$ cat config.mk
export PLATFORM = asap7
export DESIGN_NAME = output_store_unit
export DESIGN_NICKNAME = d
export VERILOG_FILES = /design/src/rtl/output_store_unit.sv
export SDC_FILE = /design/constraint.sdc
export NUM_CORES = 1
export LEC_CHECK = 0
export BUFFER_PORTS_ARGS = -buffer_cell BUFx2_ASAP7_75t_R
export CAP_MARGIN = 20
export CORE_ASPECT_RATIO = 0.75
export CORE_UTILIZATION = 50
export CORNER = TC
export CTS_CLUSTER_DIAMETER = 50
export CTS_CLUSTER_SIZE = 20
export DETAILED_ROUTE_END_ITERATION = 8
export PLACE_DENSITY = 0.75
export SLEW_MARGIN = 20
export SYNTH_ARGS = -nofsm -noshare
export SYNTH_HDL_FRONTEND = slang
export SYNTH_SLANG_ARGS = --single-unit
$ cat constraint.sdc
# times in ps, capacitances in fF
create_clock -name clk -period 630 [get_ports clk]
set_input_delay 94.5 -clock clk [delete_from_list [all_inputs] [get_ports clk]]
set_output_delay 94.5 -clock clk [all_outputs]
set_load 10 [all_outputs]
$ cat src/rtl/output_store_unit.sv
// output_store_unit: drains the systolic array's accumulators into output SRAM.
// On a STORE request the accumulators are snapshotted, requantized (arithmetic
// shift + saturation) and written row-major through a valid/ready port, then a
// one-cycle store_done pulse is returned to the controller.
module output_store_unit #(
  parameter int ROWS   = 4,
  parameter int COLS   = 4,
  parameter int ACC_W  = 16,
  parameter int OUT_W  = 8,
  parameter int SHIFT  = 0,
  parameter int ADDR_W = 4
) (
  input  logic                        clk,
  input  logic                        rst_n,
  input  logic                        store_en,
  input  logic [ROWS*COLS*ACC_W-1:0]  acc_flat,
  input  logic                        sram_ready,
  output logic                        sram_we,
  output logic [ADDR_W-1:0]           sram_addr,
  output logic [OUT_W-1:0]            sram_wdata,
  output logic                        store_done,
  output logic                        busy
);

  localparam int N = ROWS * COLS;
  localparam logic [ADDR_W-1:0]       LAST_IDX = ADDR_W'(N - 1);
  localparam logic signed [ACC_W-1:0] OUT_MAX  = ACC_W'((1 << (OUT_W - 1)) - 1);
  localparam logic signed [ACC_W-1:0] OUT_MIN  = ~OUT_MAX;

  typedef enum logic [1:0] {
    S_IDLE,
    S_WRITE,
    S_DONE,
    S_HOLD
  } state_t;

  state_t                   r_state;
  logic [ADDR_W-1:0]        r_idx;
  logic                     r_we;
  logic [OUT_W-1:0]         r_wdata;
  logic                     r_done;
  logic                     r_busy;
  logic signed [ACC_W-1:0]  r_snap [N];

  logic [ADDR_W-1:0]        w_next_idx;
  logic [OUT_W-1:0]         w_next_wdata;
  logic [OUT_W-1:0]         w_first_wdata;
  logic                     w_capture;

  // Shift right keeping the sign, then clamp into the signed OUT_W range.
  function automatic logic [OUT_W-1:0] requant(input logic signed [ACC_W-1:0] x);
    logic signed [ACC_W-1:0] y;
    y = x >>> SHIFT;
    if (y > OUT_MAX)      requant = OUT_MAX[OUT_W-1:0];
    else if (y < OUT_MIN) requant = OUT_MIN[OUT_W-1:0];
    else                  requant = y[OUT_W-1:0];
  endfunction

  assign w_capture = (r_state == S_IDLE) && store_en;

  // Next-element data path: element 0 comes from the live bus at capture time
  // (identical to what is being snapshotted), the rest from the snapshot.
  always_comb begin
    w_next_idx    = r_idx + 1'b1;
    w_next_wdata  = requant(r_snap[w_next_idx]);
    w_first_wdata = requant(acc_flat[ACC_W-1:0]);
  end

  // Snapshot of every accumulator, taken on the request edge.
  // NOTE: pure data storage, qualified by w_capture, so it carries no reset;
  // nothing reads it before the first capture writes it.
  always_ff @(posedge clk) begin
    if (w_capture) begin
      for (int i = 0; i < N; i++) begin
        r_snap[i] <= acc_flat[i*ACC_W +: ACC_W];
      end
    end
  end

  // Transfer FSM with registered write-port, done and busy outputs.
  // NOTE: every state element here uses <= so all updates of one edge see
  // the same pre-edge values, whatever order the statements are written in.
  always_ff @(posedge clk or negedge rst_n) begin
    if (!rst_n) begin
      r_state <= S_IDLE;
      r_idx   <= '0;
      r_we    <= 1'b0;
      r_wdata <= '0;
      r_done  <= 1'b0;
      r_busy  <= 1'b0;
    end else begin
      case (r_state)
        S_IDLE: begin
          if (store_en) begin
            r_state <= S_WRITE;
            r_idx   <= '0;
            r_we    <= 1'b1;
            r_wdata <= w_first_wdata;
            r_busy  <= 1'b1;
          end
        end
        S_WRITE: begin
          if (!store_en) begin
            // Abort: already-accepted writes stay in SRAM, no done pulse.
            r_state <= S_IDLE;
            r_we    <= 1'b0;
            r_busy  <= 1'b0;
          end else if (sram_ready) begin
            if (r_idx == LAST_IDX) begin
              r_state <= S_DONE;
              r_we    <= 1'b0;
              r_done  <= 1'b1;
            end else begin
              r_idx   <= w_next_idx;
              r_wdata <= w_next_wdata;
            end
          end
        end
        S_DONE: begin
          r_done <= 1'b0;
          if (store_en) begin
            r_state <= S_HOLD;
          end else begin
            r_state <= S_IDLE;
            r_busy  <= 1'b0;
          end
        end
        S_HOLD: begin
          // Wait for the request to drop so a held store_en cannot retrigger.
          if (!store_en) begin
            r_state <= S_IDLE;
            r_busy  <= 1'b0;
          end
        end
        default: begin
          r_state <= S_IDLE;
          r_we    <= 1'b0;
          r_done  <= 1'b0;
          r_busy  <= 1'b0;
        end
      endcase
    end
  end

  assign sram_we    = r_we;
  assign sram_addr  = r_idx;
  assign sram_wdata = r_wdata;
  assign store_done = r_done;
  assign busy       = r_busy;

endmodule

$ cat asap7_excerpts/config.mk
# Some lines of asap7/config.mk
# A value set with ?= is a default, which the design's own settings replace.
export DONT_USE_CELLS          = *x1p*_ASAP7* *xp*_ASAP7*
export DONT_USE_CELLS          += SDF* ICG*
export IO_PLACER_H             ?= M4
export IO_PLACER_V             ?= M5
export MIN_ROUTING_LAYER       ?= M2
export MIN_CLK_ROUTING_LAYER   ?= M4
export MAX_ROUTING_LAYER       ?= M7
$ cat asap7_excerpts/tech.lef
# Some lines of asap7/lef/asap7_tech_1x_201209.lef
LAYER M1
  TYPE ROUTING ;
  DIRECTION VERTICAL ;
  PITCH 0.036 ;
  WIDTH 0.018 ;
END M1
LAYER M2
  TYPE ROUTING ;
  DIRECTION HORIZONTAL ;
  WIDTH 0.018 ;
  PITCH 0.045 0.036 ;
END M2
LAYER M3
  TYPE ROUTING ;
  DIRECTION VERTICAL ;
  PITCH 0.036 ;
  WIDTH 0.018 ;
END M3
LAYER M4
  TYPE ROUTING ;
  DIRECTION HORIZONTAL ;
  PITCH 0.048 ;
  WIDTH 0.024 ;
END M4
LAYER M5
  TYPE ROUTING ;
  DIRECTION VERTICAL ;
  PITCH 0.048 ;
  WIDTH 0.024 ;
END M5
LAYER M6
  TYPE ROUTING ;
  DIRECTION HORIZONTAL ;
  PITCH 0.064 ;
  WIDTH 0.032 ;
END M6
LAYER M7
  TYPE ROUTING ;
  DIRECTION VERTICAL ;
  PITCH 0.064 ;
  WIDTH 0.032 ;
  TYPE ROUTING ;
  DIRECTION VERTICAL ;
END M7
# Some lines of asap7/lef/asap7sc7p5t_28_R_1x_220121a.lef
SITE asap7sc7p5t
  CLASS CORE ;
  SIZE 0.054 BY 0.270 ;
END asap7sc7p5t
$ cat asap7_excerpts/setRC.tcl
# Some lines of asap7/setRC.tcl
# kohm/um and fF/um, for estimates until the routed wires are extracted.
set_layer_rc -layer M2 -resistance 4.62311E-02 -capacitance 1.84542E-01
set_layer_rc -layer M3 -resistance 3.63251E-02 -capacitance 1.53955E-01
set_layer_rc -layer M4 -resistance 2.03083E-02 -capacitance 1.89434E-01
set_layer_rc -layer M5 -resistance 1.93005E-02 -capacitance 1.71593E-01
set_layer_rc -layer M6 -resistance 1.18619E-02 -capacitance 1.76146E-01
set_layer_rc -layer M7 -resistance 1.25311E-02 -capacitance 1.47030E-01
set_wire_rc -signal -resistance 3.23151E-02 -capacitance 1.73323E-01
set_wire_rc -clock -resistance 5.13971E-02 -capacitance 1.44549E-01
$ cat asap7_excerpts/cells.lib
/* An excerpt, not the whole library; the values are those that the flow read. Cells: for some kinds
   of gate, the type with the most instances after synthesis of the first run. It also covers part
   of the worst setup path after synthesis of the first run. Delay tables are given for some arcs of
   that path, cut to the rows and columns near its slews and loads. Where several tables fit an
   arc's edges, the slowest sets its delay; tables that set no delay on this path are left out. The
   other tables are samples, cut to their first index points. Units and nominal conditions, the same
   in each file, are given once. Other cells, attributes and tables are omitted. */
/* asap7/lib/NLDM/asap7sc7p5t_AO_RVT_TT_nldm_211120.lib.gz */
library (asap7sc7p5t_AO_RVT_TT_nldm_211120) {
  delay_model : table_lookup;
  capacitive_load_unit (1,ff);
  leakage_power_unit : "1pW";
  time_unit : "1ps";
  voltage_unit : "1V";
  nom_temperature : 25;
  nom_voltage : 0.7;
  operating_conditions (PVT_0P7V_25C) {
    process : 1;
    temperature : 25;
    voltage : 0.7;
  }
  lu_table_template (delay_template_7x7_x1) {
    variable_1 : input_net_transition;
    variable_2 : total_output_net_capacitance;
  }
  cell (AO21x1_ASAP7_75t_R) {
    area : 0.08748;
    leakage_power () {
      value : 121.333;
    }
    pin (Y) {
      direction : output;
      function : "(A1 * A2) + (B)";
      max_capacitance : 46.08;
    }
    pin (A1) {
      direction : input;
      capacitance : 0.556025;
      rise_capacitance : 0.556025;
      fall_capacitance : 0.547479;
    }
    pin (A2) {
      direction : input;
      capacitance : 0.57002;
      rise_capacitance : 0.57002;
      fall_capacitance : 0.56961;
    }
    pin (B) {
      direction : input;
      capacitance : 0.570737;
      rise_capacitance : 0.56451;
      fall_capacitance : 0.570737;
    }
  }
  cell (AO32x1_ASAP7_75t_R) {
    area : 0.11664;
    pin (Y) {
      direction : output;
      function : "(A1 * A2 * A3) + (B1 * B2)";
      max_capacitance : 46.08;
      timing () {
        related_pin : "B2";
        timing_sense : positive_unate;
        timing_type : combinational;
        when : "(A1 * A2 * !A3 * B1)";
        cell_rise (delay_template_7x7_x1) {
          index_1 ("5, 10");
          index_2 ("0.72, 1.44, 2.88");
          values ( \
            "22.6965, 26.6416, 33.3191", \
            "23.8189, 27.7718, 34.4384" \
          );
        }
      }
    }
    pin (A1) {
      direction : input;
      capacitance : 0.502399;
      rise_capacitance : 0.498511;
      fall_capacitance : 0.502399;
    }
    pin (A2) {
      direction : input;
      capacitance : 0.416872;
      rise_capacitance : 0.416872;
      fall_capacitance : 0.413182;
    }
    pin (A3) {
      direction : input;
      capacitance : 0.465327;
      rise_capacitance : 0.465327;
      fall_capacitance : 0.461051;
    }
    pin (B1) {
      direction : input;
      capacitance : 0.443051;
      rise_capacitance : 0.443051;
      fall_capacitance : 0.443037;
    }
    pin (B2) {
      direction : input;
      capacitance : 0.401133;
      rise_capacitance : 0.401133;
      fall_capacitance : 0.395474;
    }
  }
}
/* asap7/lib/NLDM/asap7sc7p5t_SEQ_RVT_TT_nldm_220123.lib */
library (asap7sc7p5t_SEQ_RVT_TT_nldm_220123) {
  power_lut_template (passive_power_template_7x1) {
    variable_1 : input_transition_time;
  }
  cell (DFFHQNx1_ASAP7_75t_R) {
    area : 0.2916;
    leakage_power () {
      value : 229.737;
    }
    pin (QN) {
      direction : output;
      function : "IQN";
      max_capacitance : 46.08;
    }
    pin (CLK) {
      direction : input;
      capacitance : 0.474736;
      rise_capacitance : 0.474467;
      fall_capacitance : 0.474736;
      internal_power () {
        when : "(!D * !QN)";
        fall_power (passive_power_template_7x1) {
          index_1 ("5, 10, 20");
          values ( \
            "0.573837, 0.570405, 0.564506" \
          );
        }
      }
    }
    pin (D) {
      direction : input;
      capacitance : 0.558822;
      rise_capacitance : 0.558822;
      fall_capacitance : 0.555706;
    }
    ff (IQN,IQNN) {
      clocked_on : "CLK";
      next_state : "!D";
    }
  }
}
/* asap7/lib/NLDM/asap7sc7p5t_SIMPLE_RVT_TT_nldm_211120.lib.gz */
library (asap7sc7p5t_SIMPLE_RVT_TT_nldm_211120) {
  lu_table_template (delay_template_7x7_x1) {
    variable_1 : input_net_transition;
    variable_2 : total_output_net_capacitance;
  }
  cell (AND4x1_ASAP7_75t_R) {
    area : 0.10206;
    pin (Y) {
      direction : output;
      function : "(A * B * C * D)";
      max_capacitance : 46.08;
      timing () {
        related_pin : "D";
        timing_sense : positive_unate;
        timing_type : combinational;
        cell_rise (delay_template_7x7_x1) {
          index_1 ("5, 10, 20, 40");
          index_2 ("0.72, 1.44");
          values ( \
            "29.5886, 33.749", \
            "30.4969, 34.6569", \
            "32.0554, 36.2086", \
            "34.6562, 38.8643" \
          );
        }
      }
    }
    pin (A) {
      direction : input;
      capacitance : 0.59462;
      rise_capacitance : 0.593463;
      fall_capacitance : 0.59462;
    }
    pin (B) {
      direction : input;
      capacitance : 0.552521;
      rise_capacitance : 0.552521;
      fall_capacitance : 0.541169;
    }
    pin (C) {
      direction : input;
      capacitance : 0.549304;
      rise_capacitance : 0.549304;
      fall_capacitance : 0.53609;
    }
    pin (D) {
      direction : input;
      capacitance : 0.567779;
      rise_capacitance : 0.567779;
      fall_capacitance : 0.554802;
    }
  }
  cell (NOR2x1_ASAP7_75t_R) {
    area : 0.08748;
    leakage_power () {
      value : 82.0628;
    }
    pin (Y) {
      direction : output;
      function : "(!A * !B)";
      max_capacitance : 46.08;
    }
    pin (A) {
      direction : input;
      capacitance : 1.00136;
      rise_capacitance : 0.963743;
      fall_capacitance : 1.00136;
    }
    pin (B) {
      direction : input;
      capacitance : 1.01718;
      rise_capacitance : 1.01718;
      fall_capacitance : 1.01471;
    }
  }
  cell (NOR3x1_ASAP7_75t_R) {
    area : 0.16038;
    pin (Y) {
      direction : output;
      function : "(!A * !B * !C)";
      max_capacitance : 46.08;
      timing () {
        related_pin : "B";
        timing_sense : negative_unate;
        timing_type : combinational;
        cell_rise (delay_template_7x7_x1) {
          index_1 ("10, 20");
          index_2 ("2.88, 5.76, 11.52");
          values ( \
            "21.4323, 32.8065, 55.4694", \
            "24.1091, 35.5244, 58.1951" \
          );
        }
      }
    }
    pin (A) {
      direction : input;
      capacitance : 1.31584;
      rise_capacitance : 1.31584;
      fall_capacitance : 1.31276;
    }
    pin (B) {
      direction : input;
      capacitance : 1.27821;
      rise_capacitance : 1.22697;
      fall_capacitance : 1.27821;
    }
    pin (C) {
      direction : input;
      capacitance : 1.2352;
      rise_capacitance : 1.17855;
      fall_capacitance : 1.2352;
    }
  }
  cell (XNOR2x1_ASAP7_75t_R) {
    area : 0.17496;
    pin (Y) {
      direction : output;
      function : "(A * B) + (!A * !B)";
      max_capacitance : 46.08;
      timing () {
        related_pin : "B";
        timing_sense : positive_unate;
        timing_type : combinational;
        when : "A";
        cell_rise (delay_template_7x7_x1) {
          index_1 ("20, 40, 80");
          index_2 ("0.72, 1.44, 2.88");
          values ( \
            "22.8288, 24.8575, 28.4191", \
            "26.5616, 28.6793, 32.3506", \
            "32.2689, 34.4642, 38.1911" \
          );
        }
      }
    }
    pin (A) {
      direction : input;
      capacitance : 1.51956;
      rise_capacitance : 1.48636;
      fall_capacitance : 1.51956;
    }
    pin (B) {
      direction : input;
      capacitance : 1.51635;
      rise_capacitance : 1.50544;
      fall_capacitance : 1.51635;
    }
  }
}
# The excerpt's cells in the synthesized netlist of the first run
synth_cells_by_type:
  columns: ["cell", "n", "area_um2"]
  rows:
  - ["AO21x1", 310, 27.119]
  - ["NOR2x1", 263, 23.007]
  - ["DFFHQNx1", 256, 74.650]
  - ["AO32x1", 31, 3.616]
  - ["AND4x1", 4, 0.408]
  - ["XNOR2x1", 1, 0.175]
  - ["NOR3x1", 1, 0.160]
  - ["other types (27)", 471, 48.828]
  - ["total", 1337, 177.963]

# Worst setup path after synthesis of the first run, arc by arc
# OpenSTA, ideal clock, no wires.
synth_path_start:
  path_kind: "flip-flop to flip-flop"
  launch_clk_at_ps: 0.0
synth_arcs:
  columns: ["cell", "pins", "edge_in_out", "in_slew_ps", "load_fF", "arc_delay_ps", "t_out_ps"]
  rows:
  - ["DFFASRHQNx1", "CLK to QN", "rise to fall", 0.0, 1.20, 54.5, 54.5]
  - ["BUFx6f", "A to Y", "fall to fall", 25.6, 6.66, 25.8, 80.3]
  - ["NOR3x1", "B to Y", "fall to rise", 12.6, 6.37, 35.9, 116.2]
  - ["XNOR2x1", "B to Y", "rise to rise", 62.9, 1.16, 31.2, 147.4]
  - ["BUFx3", "A to Y", "rise to rise", 28.2, 5.18, 28.3, 175.7]
  - ["OA31x2", "B1 to Y", "rise to rise", 19.7, 0.40, 28.7, 204.3]
  - ["AO32x1", "B2 to Y", "rise to rise", 9.2, 1.12, 25.8, 230.2]
  - ["AND4x1", "D to Y", "rise to rise", 17.1, 0.59, 30.9, 261.0]
  - ["AND4x1", "A to Y", "rise to rise", 13.6, 3.50, 42.3, 303.3]
  - ["OA21x2", "A2 to Y", "rise to rise", 38.1, 1.00, 28.8, 332.1]
  - ["AO221x1", "B1 to Y", "rise to rise", 11.0, 0.56, 24.0, 356.1]
synth_path_end:
  t_arrival_ps: 356.1
  t_required_ps: 606.9
  path_slack_ps: 250.9

==> impl_metrics.env, run 1 <==
export IMPL_outcome="complete, no violations"
export IMPL_pin_count=275
export IMPL_die_h_um=18.34
export IMPL_hold_path_class="in2async"
export IMPL_track_usage=0.1187
export IMPL_postLayoutSetupSlackWorst_ps=86.48
export IMPL_max_freq_ghz=1.840
export IMPL_wl_per_cell_um=2.679
export IMPL_route_m4_wl_um=658
export IMPL_clock_sinks=273
export IMPL_synth_common_cells="310 x AO21x1, 263 x NOR2x1, 256 x DFFHQNx1, 96 x BUFx2, 79 x INVx1"
export IMPL_cap_violations=0
export IMPL_cts_resized=0
export IMPL_core_area_um2=351.7
export IMPL_grt_pass1_wl_mm=6.516
export IMPL_fin_area_um2=202.7
export IMPL_num_vias=12948
export IMPL_post_route_min_period_ps=543.5
export IMPL_setup_viol=0
export IMPL_cts_buffer_depth=3
export IMPL_arrival_ps=608
export IMPL_peakVddDrop_mv=4.931
export IMPL_grt_pass1_vias=11777
export IMPL_syn_area_um2=178.0
export IMPL_ff2ff_path_depth=8
export IMPL_place_area_um2=196.0
export IMPL_final_cell_count_no_fill=1683
export IMPL_slew_limit_headroom=0.2087
export IMPL_drv_slew=0
export IMPL_die_area_um2=436.2
export IMPL_final_nets=1820
export IMPL_area_growth_pct=13.91
export IMPL_yosysTopAreaCellShare=0.4195
export IMPL_rsz0062_at_grt="false"
export IMPL_synth_area_top_cells="DFFHQNx1 42%, AO21x1 15%, NOR2x1 13%, BUFx2 3.9%, DFFASRHQNx1 3.6%"
export IMPL_wl_m2_mm=1.678
export IMPL_num_rows=60
export IMPL_ys_ff_latch=273
export IMPL_pre_cts_ws_ps=93.56
export IMPL_path_max_fanout=20
export IMPL_fp_dieW_um=23.78
export IMPL_drive_gt1_frac=0.2924
export IMPL_postSynth_asyncResetShare=0.06227
export IMPL_synth_distinct_cells=34
export IMPL_initial_core_util=0.5061
export IMPL_postRouteAntennaNets=0
export IMPL_gp_congestion=0.6515
export IMPL_htreeDepth=1
export IMPL_synth_ff_type="DFFHQNx1"
export IMPL_netlist_instances=1337
export IMPL_criticalPathCategory="reg2reg"
export IMPL_required_ps=694
export IMPL_tns_ps=0
export IMPL_synth_top_area_cell="DFFHQNx1"
export IMPL_dpl_cell_count=1658
export IMPL_drt_initial_drc_count=445
export IMPL_n_antenna_cell=0
export IMPL_ys_seq_area_frac=0.4557
export IMPL_period_share=0.8627
export IMPL_drc=0
export IMPL_finClkSkew_ps=7.977
export IMPL_end_kind="flop"
export IMPL_clockRootBuffer="BUFx8"
export IMPL_vias_per_cell=7.693
export IMPL_hold_ws_ps=17.18
export IMPL_grt_ovfl_total=0
export IMPL_synth_avg_cell_area_um2=0.1331
export IMPL_nFillCells=1858
export IMPL_dr_pass1_iters=4
export IMPL_cts_setup_buffers=0
export IMPL_pwr_density_cell_nw_per_um2=6950
export IMPL_yosys_warnings=1
export IMPL_worst_slew_pin_slew_ps=253.2
export IMPL_start_kind="flop"
export IMPL_grt_max_degree=240
export IMPL_hold_violations=0
export IMPL_wl_mm=4.508
export IMPL_clk_pin_slew_ps=16
export IMPL_leakagePower_uw=0.1613
export IMPL_hold_buffers=0
export IMPL_wl_m3_mm=1.952
export IMPL_yosysMostFrequentCell="AO21x1"
export IMPL_hpwl_mm=3.422
export IMPL_clk_insertion_delay_late_ps=86
export IMPL_cts_tree="done"
export IMPL_port_buffer_count=274
export IMPL_cts_buffers=17
==> worst max-delay path: stages (launching register included) <==
cell and delay, ps:
DFFASRHQNx1 111, NOR3x1 93, XNOR2x1 85, OA211x2 75
AOI21x1 17, AND4x1 34, AND4x1 49, OA21x2 30
OA31x2 27
==> cell type report <==
type / instances / area (µm²) / share of cell area
clock buffer: 21 / 5.307 / 0.02618
clock inverter: 1 / 0.1166 / 0.0005754
inverter: 79 / 3.455 / 0.01705
multi-input combinational: 880 / 85.44 / 0.4215
sequential: 273 / 81.09 / 0.4000
tap: 120 / 3.499 / 0.01726
tie: 17 / 0.7436 / 0.003668
timing repair buffer: 292 / 23.07 / 0.1138
==> where the power goes <==
| part | switching [µW] | leakage (µW) | internal (µW) |
|---|---|---|---|
| Clock | 173 | 0.00830 | 176 |
| Combinational | 194 | 0.0913 | 199 |
| Sequential | 60.0 | 0.0617 | 607 |
==> through the flow <==
stage	util	total power [µW]
2_1_floorplan	-	992.4
3_3_place_gp	0.5573	1065
3_5_place_dp	0.5573	1067
4_1_cts	0.5727	1406
5_1_grt	0.5765	1442
6_report	0.5765	1409
==> cells by family (layout without fill, tap and decap cells) <==
logic type | after synthesis | in the layout | synth area share
buffers and inverters | 183 | 393 | 0.06398
AO/OA/AOI/OAI | 507 | 507 | 0.2946
flip-flops | 273 | 273 | 0.4557
other | 1 | 17 | 0.0002458
AND/OR/NAND/NOR | 371 | 371 | 0.1836
XOR/XNOR | 2 | 2 | 0.001884
==> final timing paths <==
kind	startpoint	to	slack [ps]
max in group asynchronous	rst_n	sram_addr[0]	585
min reg2reg	r_snap[11][12]	r_snap[11][12]	71
min in group clk	acc_flat[41]	r_snap[2][9]	29
max	sram_addr[0]	sram_wdata[4]	86
max reg2reg	sram_addr[0]	sram_wdata[4]	86
min	rst_n	store_done	17
==> cell usage in the layout (no fill, tap or decap), types with 21 or more instances in the layout <==
master	Yosys	routed
AND2x2	24	24
AO21x1	310	310
AO32x1	31	31
BUFx2	96	278
DFFHQNx1	256	256
INVx1	79	79
NAND2x1	32	32
NOR2x1	263	263
OA211x2	46	46
OA21x2	31	31
OA22x2	21	21
OR3x1	29	29
==> registers in the layout (all words and copies together), names as in the netlist <==
register    count
r_snap        256
sram_wdata      8
sram_addr       4
r_state         2
busy            1
sram_we         1
store_done      1
==> metal layers <==
layer  track usage  share of wire  vias up
M7       0.0007680        0.00067        -
M6       0.0005653        0.00022        2
M5         0.03352          0.047        2
M4         0.05684           0.15      202
M3          0.2124           0.43      914
M2          0.2849           0.37     6813
M1               -              -     5015
Note: power is estimated with default switching activity, not from simulation.
==> run 2: changes to the inputs <==
--- a/config.mk
+++ b/config.mk
@@ -7,7 +7,6 @@
 export LEC_CHECK = 0
 export BUFFER_PORTS_ARGS = -buffer_cell BUFx2_ASAP7_75t_R
 export CAP_MARGIN = 20
-export CORE_ASPECT_RATIO = 0.75
 export CORE_UTILIZATION = 50
 export CORNER = TC
 export CTS_CLUSTER_DIAMETER = 50
==> run 2 against run 1 <==
Against the previous run: first-iteration DRC count rose by 16%; combinational power is essentially flat; clock-buffer cell count decreased by 1; sequential share of layout area up 0.49 points; via count up 0.46%; flip-flop and latch count stayed put; setup slack improved by 15 ps; register-to-register slack better by 15 ps; final area fell by 1.2%; critical path depth did not move; sequential power fell by 0.9%; critical path type unchanged; largest cell class unchanged; largest power group unchanged.
==> impl_metrics.env, run 2 (synthesized netlist as in run 1, its figures left out) <==
export IMPL_start_kind="flop"
export IMPL_drv_slew=0
export IMPL_die_area_um2=435.4
export IMPL_dr_pass1_iters=4
export IMPL_clock_sinks=273
export IMPL_final_nets=1818
export IMPL_layout_commonest_cell="AO21x1"
export IMPL_max_freq_ghz=1.890
export IMPL_nFillCells=1899
export IMPL_vias_per_cell=7.656
export IMPL_mostFrequentLayoutCells="310 x AO21x1, 277 x BUFx2, 263 x NOR2x1, 256 x DFFHQNx1, 79 x INVx1"
export IMPL_grt_max_degree=173
export IMPL_pin_count=275
export IMPL_track_usage=0.1185
export IMPL_arrival_ps=619
export IMPL_place_area_um2=196.2
export IMPL_htreeDepth=1
export IMPL_grt_pass1_wl_mm=6.471
export IMPL_core_area_um2=350.1
export IMPL_end_kind="flop"
export IMPL_crit_path_start="sram_addr[1]"
export IMPL_cts_tree="done"
export IMPL_cts_resized=0
export IMPL_hold_buffers=0
export IMPL_outcome="complete, no violations"
export IMPL_cap_violations=0
export IMPL_fp_dieW_um=20.87
export IMPL_hold_violations=0
export IMPL_largest_reg_flops=256
export IMPL_wl_mm=4.413
export IMPL_post_route_min_period_ps=529.0
export IMPL_cts_buffer_depth=3
export IMPL_num_vias=13008
export IMPL_leakagePower_uw=0.1557
export IMPL_grt_ovfl_total=0
export IMPL_gp_congestion=0.6201
export IMPL_pre_cts_ws_ps=112.0
export IMPL_slew_limit_headroom=0.2600
export IMPL_criticalPathCategory="reg2reg"
export IMPL_r2r_start="sram_addr[1]"
export IMPL_postRouteAntennaNets=0
export IMPL_worst_slew_pin_slew_ps=236.8
export IMPL_finClkSkew_ps=8.169
export IMPL_drive_gt1_frac=0.2915
export IMPL_cts_buffers=17
export IMPL_grt_pass1_vias=11825
export IMPL_endpoint="sram_wdata[6]"
export IMPL_hold_ws_ps=2.671
export IMPL_peakVddDrop_mv=1.740
export IMPL_rsz0062_at_grt="false"
export IMPL_r2r_slack_ps=101
export IMPL_die_h_um=20.87
export IMPL_clk_pin_slew_ps=24
export IMPL_drc=0
export IMPL_tns_ps=0
export IMPL_clockRootBuffer="BUFx4"
export IMPL_port_buffer_count=274
export IMPL_required_ps=720
export IMPL_wl_per_cell_um=2.597
export IMPL_num_rows=69
export IMPL_clk_insertion_delay_late_ps=97
export IMPL_fin_area_um2=200.3
export IMPL_postLayoutCoreUtil=0.5721
export IMPL_pwr_density_cell_nw_per_um2=6498
export IMPL_n_antenna_cell=0
export IMPL_setup_viol=0
export IMPL_largest_register="r_snap"
export IMPL_initial_core_util=0.5083
export IMPL_hold_path_class="in2async"
export IMPL_period_share=0.8397
export IMPL_area_growth_pct=12.54
export IMPL_timing_rr_end="sram_wdata[6]"
export IMPL_path_max_fanout=99
export IMPL_hpwl_mm=3.354
export IMPL_cts_setup_buffers=0
export IMPL_postLayoutSetupSlackWorst_ps=101.0
export IMPL_ff2ff_path_depth=8
export IMPL_drt_initial_drc_count=514
==> run 2: changes by cell type in the layout (fill, tap and decap cells not counted) <==
cell     change
BUFx16f     -14
BUFx8       +11
BUFx4        +3
BUFx24       -2
BUFx3        -2
BUFx10       +1
BUFx2        -1
BUFx6f       +1
INVx3        +1
==> run 2: where the power goes <==
group | internal (µW) | switching (µW) | total (µW)
logic | 198 | 195 | 393
clock network | 91.3 | 156 | 248
registers | 602 | 58.6 | 661
==> run 2: per-stage QoR <==
| stage | cells | power, µW |
|---|---|---|
| after floorplan | 1353 | 992.4 |
| after global placement | 1675 | 1065 |
| final | 1699 | 1301 |
| after global routing | 1699 | 1336 |
| after detailed placement | 1675 | 1066 |
| after CTS | 1697 | 1300 |
==> run 2: worst max-delay path, cell delays in order, from the launching register on <==
cell and delay, ps:
DFFASRHQNx1 103, BUFx6f 50, NAND2x1 114, OA222x2 64, AOI21x1 12, AO22x1 35
OR3x1 31, AO21x2 33, OA31x2 27
==> run 2: worst min path at each step <==
| stage | cells past startpoint | startpoint | to | slack (ps) |
|---|---|---|---|---|
| after floorplan | 2 | r_snap[5][9] | r_snap[5][9] | 69 |
| after global placement | 2 | r_snap[5][9] | r_snap[5][9] | 71 |
| final | 1 | rst_n | busy | 3 |
| after CTS | 1 | rst_n | sram_we | 1 |
| after detailed placement | 2 | r_snap[11][7] | r_snap[11][7] | 71 |
| after global routing | 1 | rst_n | busy | 0.7 |
==> run 2: final cells by class <==
type | instances | area (µm²) | area share
Timing Repair Buffer | 290 | 22.37 | 0.1117
Tap cell | 138 | 4.024 | 0.02009
Tie cell | 17 | 0.7436 | 0.003713
Clock inverter | 2 | 0.1895 | 0.0009464
Clock buffer | 20 | 2.974 | 0.01485
Sequential cell | 273 | 81.09 | 0.4049
Multi-Input combinational cell | 880 | 85.44 | 0.4266
Inverter | 79 | 3.455 | 0.01725
==> run 2: routing by layer <==
layer,routed length [µm],up-vias,share of wire,GRT usage
M7,0,-,0,0
M6,0,0,0,0
M5,218,2,0.049,0.03391
M4,564,201,0.13,0.03568
M3,2030,965,0.46,0.2317
M2,1599,6829,0.36,0.2787
M1,-,5011,-,-
==> run 3: changes to the inputs <==
--- a/config.mk
+++ b/config.mk
@@ -12,7 +12,7 @@
 export CTS_CLUSTER_DIAMETER = 50
 export CTS_CLUSTER_SIZE = 20
 export DETAILED_ROUTE_END_ITERATION = 8
-export PLACE_DENSITY = 0.75
+export PLACE_DENSITY = 0.77
 export SLEW_MARGIN = 20
 export SYNTH_ARGS = -nofsm -noshare
 export SYNTH_HDL_FRONTEND = slang
==> constraint.sdc (replaced) <==
# times in ps, capacitances in fF
create_clock -name clk -period 420 [get_ports clk]
set_input_delay 63 -clock clk [delete_from_list [all_inputs] [get_ports clk]]
set_output_delay 63 -clock clk [all_outputs]
set_load 10 [all_outputs]
==> run 3 against run 2 <==
Against the previous run: the flow now finishes with violations (max-slew violations); critical path depth grew 2; utilization grew 6.6 points; largest power group unchanged; worst hold slack gained 0.71 ps.
==> impl_metrics.env, run 3 (synthesized netlist as in run 1, its figures left out) <==
export IMPL_outcome="complete, but fails checks"
export IMPL_failed_checks="max-slew violations"
export IMPL_clk_pin_slew_ps=27
export IMPL_die_h_um=20.87
export IMPL_fp_dieW_um=20.87
export IMPL_pin_count=275
export IMPL_hold_path_class="in2reg"
export IMPL_finClkSkew_ps=7.135
export IMPL_worst_slew_pin_slew_ps=335.6
export IMPL_dpl_cell_count=1709
export IMPL_grt_pass1_wl_mm=6.960
export IMPL_start_kind="flop"
export IMPL_hold_depth=3
export IMPL_setup_viol=0
export IMPL_path_max_fanout=33
export IMPL_p_total_uw=2021
export IMPL_gp_congestion=0.6226
export IMPL_grt_pass1_vias=13394
export IMPL_htreeDepth=1
export IMPL_pre_cts_ws_ps=9.041
export IMPL_tns_ps=0
export IMPL_clk_insertion_delay_late_ps=94
export IMPL_wl_per_cell_um=2.348
export IMPL_rsz0062_at_grt="false"
export IMPL_grt_ovfl_total=0
export IMPL_mostFrequentLayoutCells="542 x BUFx2, 310 x AO21x1, 263 x NOR2x1, 256 x DFFHQNx1, 78 x INVx1"
export IMPL_core_area_um2=350.1
export IMPL_clockRootBuffer="BUFx4"
export IMPL_hpwl_mm=3.426
export IMPL_num_vias=14490
export IMPL_cap_violations=0
export IMPL_slew_limit_headroom=-0.04860
export IMPL_dr_pass1_iters=4
export IMPL_clock_sinks=273
export IMPL_area_growth_pct=25.47
export IMPL_n_antenna_cell=0
export IMPL_period_share=0.9869
export IMPL_max_freq_ghz=2.413
export IMPL_track_usage=0.1256
export IMPL_port_buffer_count=274
export IMPL_vias_per_cell=7.256
export IMPL_postRouteAntennaNets=0
export IMPL_drc=0
export IMPL_final_cell_count_no_fill=1997
export IMPL_required_ps=498
export IMPL_end_kind="flop"
export IMPL_leakagePower_uw=0.1813
export IMPL_cts_tree="done"
export IMPL_grt_max_degree=175
export IMPL_die_area_um2=435.4
export IMPL_ff2ff_path_depth=10
export IMPL_arrival_ps=492
export IMPL_final_nets=2115
export IMPL_cts_buffer_depth=3
export IMPL_largest_reg_flops=256
export IMPL_pwr_density_cell_nw_per_um2=9049
export IMPL_drive_gt1_frac=0.4061
export IMPL_wl_mm=4.689
export IMPL_r2r_slack_ps=6
export IMPL_drv_slew=32
export IMPL_postLayoutSetupSlackWorst_ps=5.508
export IMPL_layout_commonest_cell="BUFx2"
export IMPL_drt_initial_drc_count=440
export IMPL_criticalPathCategory="reg2reg"
export IMPL_initial_core_util=0.5083
export IMPL_peakVddDrop_mv=2.900
export IMPL_num_rows=69
export IMPL_hold_ws_ps=3.385
export IMPL_largest_register="r_snap"
export IMPL_cts_buffers=17
export IMPL_hold_violations=0
export IMPL_post_route_min_period_ps=414.5
==> run 3: cell types whose count changed in the layout (fill, tap and decap cells not counted), sizes merged <==
cell,delta
BUF,+299
INV,-1
==> run 3: path summary, 6_finish.rpt <==
path | start | end
max | sram_addr[1] | sram_wdata[4]
min | acc_flat[136] | r_snap[8][8]
max reg2reg | sram_addr[1] | sram_wdata[4]
min reg2reg | r_snap[11][12] | r_snap[11][12]
max in group asynchronous | rst_n | sram_addr[2]
min in group asynchronous | rst_n | busy
==> run 3: repair_timing <==
item / 4_1_cts / 5_1_grt
setup buffers: 0 / 1
hold buffers: 259 / 4
endpoints found under the hold margin: 276 / 4
setup endpoints to repair: 0 / 7
gates resized for setup: 0 / 3
==> run 3: worst max-delay path: stages (launching register included) <==
cell and delay, ps:
DFFASRHQNx1 76, BUFx3 29, BUFx6f 28, AO21x1 30, OA211x2 36, OA211x2 34, AOI21x1 16, AND4x1 34
AND4x1 50, OA21x2 31, OA31x2 27
==> run 3: layout make-up <==
class	instances	area [µm²]
Clock buffer	22	3.120
Clock inverter	1	0.1166
Fill cell	1684	126.8
Inverter	79	3.470
Multi-Input combinational cell	880	85.51
Sequential cell	273	81.09
Tap cell	138	4.024
Tie cell	17	0.7436
Timing Repair Buffer	587	45.21
==> run 3: layer usage <==
metal / track usage / wire length (µm) / share of wire / up-vias
M6: 0 / 0 / 0 / 0
M7: 0 / 0 / 0 / -
M3: 0.2562 / 2243 / 0.48 / 1095
M4: 0.02887 / 550 / 0.12 / 200
M5: 0.03513 / 229 / 0.049 / 0
M1: - / - / - / 5607
M2: 0.2916 / 1666 / 0.36 / 7588
==> run 3: power by group <==
part	internal [µW]	switching [µW]	total (µW)
logic	346	311	657
registers	903	84.8	988
clock network	141	234	375
==> run 3: through the flow <==
stage,instance area [µm²],utilization
6_report,223.3,0.6378
5_1_grt,223.3,0.6378
4_1_cts,222.4,0.6352
3_5_place_dp,200.3,0.5720
3_3_place_gp,200.3,0.5720
2_1_floorplan,178.7,-
